$ cat src/rtl/tcu_operand_loader_pkg.sv
// Shared TCU definitions: word/row widths, loader state encoding and
// A/B/C segment offsets within the 48-word operand stream.
package tcu_operand_loader_pkg;
  localparam int DW        = 32;
  localparam int ROW_W     = 4 * DW;
  localparam int NUM_WORDS = 48;

  localparam int A_BASE = 0;
  localparam int B_BASE = 16;
  localparam int C_BASE = 32;

  typedef enum logic [1:0] {
    LOAD,
    HOLD,
    RESULT
  } state_e;
endpackage

$ cat src/rtl/tcu_operand_loader_if.sv
// Operand word stream and result handshake between a producer/collector
// (master) and the operand loader (slave).
interface tcu_operand_loader_if #(
  parameter int DW = 32
);
  logic          in_valid;
  logic          in_ready;
  logic [DW-1:0] in_data;
  logic          res_valid;
  logic          res_ready;

  modport master (output in_valid, in_data, res_ready, input in_ready, res_valid);
  modport slave  (input in_valid, in_data, res_ready, output in_ready, res_valid);
endinterface

$ cat src/rtl/tcu_hold_timer.sv
// Loadable down-counter that parks at zero; done flags the zero count.
module tcu_hold_timer #(
  parameter int CW = 8
) (
  input  logic          clk,
  input  logic          rst,
  input  logic          load,
  input  logic [CW-1:0] load_val,
  input  logic          dec,
  output logic          done
);
  logic [CW-1:0] cnt_q;

  always_ff @(posedge clk or negedge rst) begin
    if (!rst)                    cnt_q <= '0;
    else if (load)               cnt_q <= load_val;
    else if (dec && cnt_q != '0) cnt_q <= cnt_q - 1'b1;
  end

  assign done = (cnt_q == '0);
endmodule

$ cat src/rtl/tcu_operand_loader.sv
// Assembles a 48-word FP32 stream into A/B/C operand rows, freezes them for
// the core latency, then presents a result strobe until acknowledged.
module tcu_operand_loader
  import tcu_operand_loader_pkg::*;
#(
  parameter int LATENCY = 12
) (
  input  logic             clk,
  input  logic             rst,
  tcu_operand_loader_if.slave bus,
  output logic [ROW_W-1:0] A_0X,
  output logic [ROW_W-1:0] A_1X,
  output logic [ROW_W-1:0] A_2X,
  output logic [ROW_W-1:0] A_3X,
  output logic [ROW_W-1:0] B_0X,
  output logic [ROW_W-1:0] B_1X,
  output logic [ROW_W-1:0] B_2X,
  output logic [ROW_W-1:0] B_3X,
  output logic [ROW_W-1:0] C_0X,
  output logic [ROW_W-1:0] C_1X,
  output logic [ROW_W-1:0] C_2X,
  output logic [ROW_W-1:0] C_3X,
  output logic             busy,
  output logic [15:0]      tile_count
);
  localparam logic [5:0] LAST_K    = 6'(NUM_WORDS - 1);
  localparam logic [7:0] HOLD_INIT = 8'(LATENCY - 1);

  state_e         state;
  logic [5:0]     k;
  logic [15:0]    tile_cnt_q;
  logic [DW-1:0]  mem [NUM_WORDS];
  logic [ROW_W-1:0] rows [12];
  logic           accept;
  logic           hold_done;

  assign accept = (state == LOAD) && bus.in_valid;

  tcu_hold_timer #(.CW(8)) u_hold_timer (
    .clk      (clk),
    .rst      (rst),
    .load     (accept && (k == LAST_K)),
    .load_val (HOLD_INIT),
    .dec      (state == HOLD),
    .done     (hold_done)
  );

  always_ff @(posedge clk or negedge rst) begin
    if (!rst) begin
      state      <= LOAD;
      k          <= '0;
      tile_cnt_q <= '0;
    end else begin
      case (state)
        LOAD: if (bus.in_valid) begin
          if (k == LAST_K) begin
            k     <= '0;
            state <= HOLD;
          end else begin
            k <= k + 1'b1;
          end
        end
        HOLD: if (hold_done) state <= RESULT;
        RESULT: if (bus.res_ready) begin
          state      <= LOAD;
          tile_cnt_q <= tile_cnt_q + 1'b1;
        end
        default: state <= LOAD;
      endcase
    end
  end

  // Slots are only overwritten, never cleared between tiles.
  always_ff @(posedge clk or negedge rst) begin
    if (!rst) begin
      for (int i = 0; i < NUM_WORDS; i++) mem[i] <= '0;
    end else if (accept) begin
      mem[k] <= bus.in_data;
    end
  end

  for (genvar s = 0; s < 3; s++) begin : g_seg
    localparam int BASE = (s == 0) ? A_BASE : (s == 1) ? B_BASE : C_BASE;
    for (genvar r = 0; r < 4; r++) begin : g_row
      assign rows[s*4+r] = {mem[BASE+4*r+3], mem[BASE+4*r+2], mem[BASE+4*r+1], mem[BASE+4*r]};
    end
  end

  assign {A_0X, A_1X, A_2X, A_3X} = {rows[0], rows[1], rows[2],  rows[3]};
  assign {B_0X, B_1X, B_2X, B_3X} = {rows[4], rows[5], rows[6],  rows[7]};
  assign {C_0X, C_1X, C_2X, C_3X} = {rows[8], rows[9], rows[10], rows[11]};

  assign bus.in_ready  = (state == LOAD);
  assign bus.res_valid = (state == RESULT);
  assign busy          = (state == HOLD) || (state == RESULT);
  assign tile_count    = tile_cnt_q;
endmodule

$ cat src/flat_wrapper.sv
// flat-port wrapper written by rule: the top's interface ports become plain ports
module tcu_operand_loader_flat import tcu_operand_loader_pkg::*;
#(
  parameter int LATENCY = 12
)
  (clk, rst, A_0X, A_1X, A_2X, A_3X, B_0X, B_1X, B_2X, B_3X, C_0X, C_1X, C_2X, C_3X, busy, tile_count, bus_in_valid, bus_in_data, bus_res_ready, bus_in_ready, bus_res_valid);
  tcu_operand_loader_if #(.DW(DW)) bus_i ();
  input  logic clk;
  input  logic rst;
  output logic [ROW_W-1:0] A_0X;
  output logic [ROW_W-1:0] A_1X;
  output logic [ROW_W-1:0] A_2X;
  output logic [ROW_W-1:0] A_3X;
  output logic [ROW_W-1:0] B_0X;
  output logic [ROW_W-1:0] B_1X;
  output logic [ROW_W-1:0] B_2X;
  output logic [ROW_W-1:0] B_3X;
  output logic [ROW_W-1:0] C_0X;
  output logic [ROW_W-1:0] C_1X;
  output logic [ROW_W-1:0] C_2X;
  output logic [ROW_W-1:0] C_3X;
  output logic busy;
  output logic [15:0] tile_count;
  input wire logic [$bits(bus_i.in_valid)-1:0] bus_in_valid;
  input wire logic [$bits(bus_i.in_data)-1:0] bus_in_data;
  input wire logic [$bits(bus_i.res_ready)-1:0] bus_res_ready;
  output wire logic [$bits(bus_i.in_ready)-1:0] bus_in_ready;
  output wire logic [$bits(bus_i.res_valid)-1:0] bus_res_valid;
  assign bus_i.in_valid = bus_in_valid;
  assign bus_i.in_data = bus_in_data;
  assign bus_i.res_ready = bus_res_ready;
  assign bus_in_ready = bus_i.in_ready;
  assign bus_res_valid = bus_i.res_valid;
  tcu_operand_loader #(.LATENCY(LATENCY)) u_core (.clk(clk), .rst(rst), .bus(bus_i), .A_0X(A_0X), .A_1X(A_1X), .A_2X(A_2X), .A_3X(A_3X), .B_0X(B_0X), .B_1X(B_1X), .B_2X(B_2X), .B_3X(B_3X), .C_0X(C_0X), .C_1X(C_1X), .C_2X(C_2X), .C_3X(C_3X), .busy(busy), .tile_count(tile_count));
endmodule
$ cat config.mk
export PLATFORM = ihp-sg13g2
export DESIGN_NAME = tcu_operand_loader_flat
export DESIGN_NICKNAME = d
export VERILOG_FILES = /design/src/rtl/tcu_operand_loader_pkg.sv /design/src/rtl/tcu_operand_loader_if.sv /design/src/rtl/tcu_hold_timer.sv /design/src/rtl/tcu_operand_loader.sv /design/src/flat_wrapper.sv
export SDC_FILE = /design/constraint.sdc
export NUM_CORES = 2
export LEC_CHECK = 0
export ABC_AREA = 0
export BUFFER_PORTS_ARGS = -buffer_cell sg13g2_buf_2
export CORE_MARGIN = 25
export CORE_UTILIZATION = 48
export DETAILED_ROUTE_END_ITERATION = 8
export PLACE_DENSITY = 0.78
export SETUP_SLACK_MARGIN = 0.05
export SLEW_MARGIN = 0
export SYNTH_ARGS = -nofsm -noshare
export SYNTH_HDL_FRONTEND = slang
export SYNTH_SLANG_ARGS = --single-unit
$ cat constraint.sdc
create_clock -name clk -period 1.15 [get_ports clk]
set_input_delay 0.0575 -clock clk [delete_from_list [all_inputs] [get_ports clk]]
set_output_delay 0.0575 -clock clk [all_outputs]
set_load 0.05 [all_outputs]
==> metrics.txt <==
outcome=finished with violations; failing checks=fanout limit, setup timing; RSZ-0062 raised after global routing=true; ratio of final minimum period to clock period=132.3%; first-pass GRT wire length=a little under 500 mm; pin count of the biggest net entering global routing=17; Vias=about 45,000; Worst Path Arrival=between 1500 and 2000 ps; Power, Total=around 230,000 uW; Die Wd=about 540 um; Final ANT Viol Nets=0; Die Area=around 0.29 mm2; Nets=approximately 6,400; final max-slew violation count=0; Final Hold Fails=0; WHS Path Cells=3; Net Count, Synth=roughly 3,700; Main synth FF type=dfrbpq_1; CP cell instances=nor2_2, buf_1, buf_2, nand4_1, buf_4, buf_8, buf_1, nor2_2, buf_8, buf_8, buf_16, mux2_1; area delta synth->final=36.09%; Routed WL=381.8 mm; DRT Pass-1 Iters=5; Remaining Overflow, GRT=0; I/O Buffers=roughly 1,600; Reg2Reg Setup Slack=-370 ps; maximum vdd drop=~24,000 uV; Die H=between 500 and 600 um; Synthesis Warnings=1; endpoints failing setup=between 1,500 and 2,000; Post-Syn Area=between 0.1 and 0.15 mm2; max-fanout violation count=2; worst r2r path cells=12; Post-Syn Area per Cell=between 30 and 40 um2; global-route usage over all layers=roughly 16%; maximum clock rate=~660 MHz; clk_skew=about 36 ps; Seq/Total Area, Yosys=67.93%; I/O pins=around 1,600; Worst-path clk slew=~30 ps; HP Start=bus_in_data[25]; footprint of the multi-input gates=roughly 0.030 mm2; Yosys cell types=33; Worst Setup Path Type=reg2reg; final setup margin=-371.6 ps; DP Worst Slack=-464.5 ps; Setup crit start kind=flip-flop; Reg2Reg Launch Point=u_core.state[1]; CP bufs+invs=8; DR WL/cell=60.04 um; GP Congestion=0.6507; max-cap viol count=0; maximum root-to-sink buffer count=4; Reg2Reg Capture Point=u_core.B_0X[57]; Worst-Skew Late Latency=about 460 ps; core area=between 0.2 and 0.25 mm2; Iter 0 DRT Violations=3,985; Taps Inserted=0; Max transition margin=84.17%; Critical Path Fanout Max=8; crit-path max cell delay=around 190 ps; share of layout cells above drive strength 1=between 40% and 50%; Sink Count=~1,600; initial antenna violation count=1; WHS Endpoint=u_core.A_3X[89]; register area=0.07683 mm2; CTS tree=done; DP Wirelength=277.0 mm; DR vias/cell=~7; crit-path leading delay family=buffers and inverters; crit end category=flip-flop; # fillers=9,026; Least-Margin Pin Slew=about 400 ps; Most Frequent Cell on Critical Path=buf_8; DRC Markers=0; Crit path depth=12; CTS Buf Count=approximately 250; min-delay worst type=in2reg; fin crit period=around 1500 ps; CP Data Required Time=between 1000 and 1500 ps; most common cell after layout, fill and taps aside=buf_2; Pleak=6.868 uW; Initial Utilization=between 40 and 50%; CTS Root Cell=buf_16; vias in the first global route=44,770; post-synthesis cell count=between 3,000 and 4,000; Slowest-stage cell, CP=dfrbpq_2; htree depth=5; num rows=about 130; most frequent cells in the layout=1,776 x buf_2, 1,561 x dfrbpq_1, 1,536 x mux2_1; Yosys reg bits=roughly 1,600; Power Dens Cells=1471 mW/mm2
stage by stage:
step	hold WS (ps)	util (%)	TNS [ps]	cell area, um2	std cells
3_3_place_gp	274.2	57.38	-199910	134600	5892
4_1_cts	49.88	64.33	-374530	150900	6267
6_report	262.6	65.61	-356270	153900	6360
2_1_floorplan	154.5	-	-17300	115100	3699
5_1_grt	83.06	65.59	-434270	153800	6352
3_5_place_dp	283.1	57.41	-251690	134700	5901
cell type report:
cell class / count / share of cell area (%)
flip-flops and latches: 1568 / 49.92
repair buffers: 2824 / 23.28
multi-input cells: 1700 / 19.31
clock buffers: 252 / 7.428
diodes: 8 / 0.02830
inverters: 6 / 0.02122
clock inverters: 2 / 0.007074
logic make-up (layout without fill, tap and decap cells):
| family | Yosys count | count (layout) | share of synthesized area, % |
|---|---|---|---|
| flip-flops | 1568 | 1568 | 67.93 |
| buffers and inverters | 431 | 3084 | 5.887 |
| AND/OR/NAND/NOR | 131 | 131 | 1.162 |
| multiplexers | 1537 | 1537 | 24.66 |
| other | 0 | 8 | 0 |
| AO/OA/AOI/OAI | 12 | 12 | 0.09948 |
| XOR/XNOR | 20 | 20 | 0.2567 |
cells in the mapped netlist (2+ instances only):
cell,instances,area share [%]
and4_1,2,0.026
xnor2_1,16,0.21
buf_8,142,3.0
nand2_2,4,0.039
nand3_1,13,0.10
buf_1,207,1.3
buf_16,24,0.96
and2_1,3,0.024
o21ai_1,7,0.056
inv_1,6,0.029
nand3b_1,3,0.034
a21oi_1,4,0.032
nand2b_1,8,0.064
and3_1,2,0.022
buf_2,13,0.10
nor2b_2,2,0.022
buf_4,39,0.50
dfrbpq_1,1568,68
nor2b_1,6,0.048
nor3_2,3,0.043
xor2_1,4,0.051
nor2_1,21,0.13
nor3_1,2,0.016
nand2_1,22,0.14
nand4_1,12,0.12
nor2_2,15,0.14
or2_1,4,0.032
mux2_1,1537,25
nor4_2,6,0.12
power by group:
group / internal, uW / switching, uW
combinational: 22000 / 45700
sequential: 99600 / 10000
clock: 31900 / 17200
timing repair:
action	CTS	global route
hold buffers	35	0
pin swaps	22	18
endpoints found under the hold margin	407	0
setup endpoints to repair	1572	1801
resized for setup	273	192
setup buffers	80	98
sequential cells by signal, summed over array words and instances (netlist names), 8 cells and up:
name and flops:
u_core.A_0X 128, u_core.A_1X 128, u_core.A_2X 128, u_core.A_3X 128, u_core.B_0X 128, u_core.B_1X 128, u_core.B_2X 128, u_core.B_3X 128
u_core.C_0X 128, u_core.C_1X 128, u_core.C_2X 128, u_core.C_3X 128, u_core.tile_count 16, u_core.u_hold_timer.cnt_q 8
tightest hold or removal path, cell delays in order:
cell and delay, ps:
dlygate4sd3_1 350, buf_2 110, mux2_1 120
per-layer routing:
layer   vias up  GRT usage (%)  wire, um
Metal5        -         0.2157      1940
Metal4       88         0.6440     16570
Metal3     1908          28.67    188400
Metal2    23200          33.64    174900
Metal1    19470              -         -
how the worst max path moves through the flow:
stage | slack (ps) | from | endpoint
global placement | -430 | u_core.state[1] | u_core.B_2X[93]
finish | -370 | u_core.state[1] | u_core.B_0X[57]
CTS | -390 | u_core.state[0] | u_core.B_2X[106]
floorplan | -80 | u_core.k[1] | u_core.A_3X[100]
global route | -460 | u_core.state[1] | u_core.B_0X[57]
detailed placement | -460 | u_core.state[1] | u_core.B_0X[116]
Power figures use the tool's default switching activity.
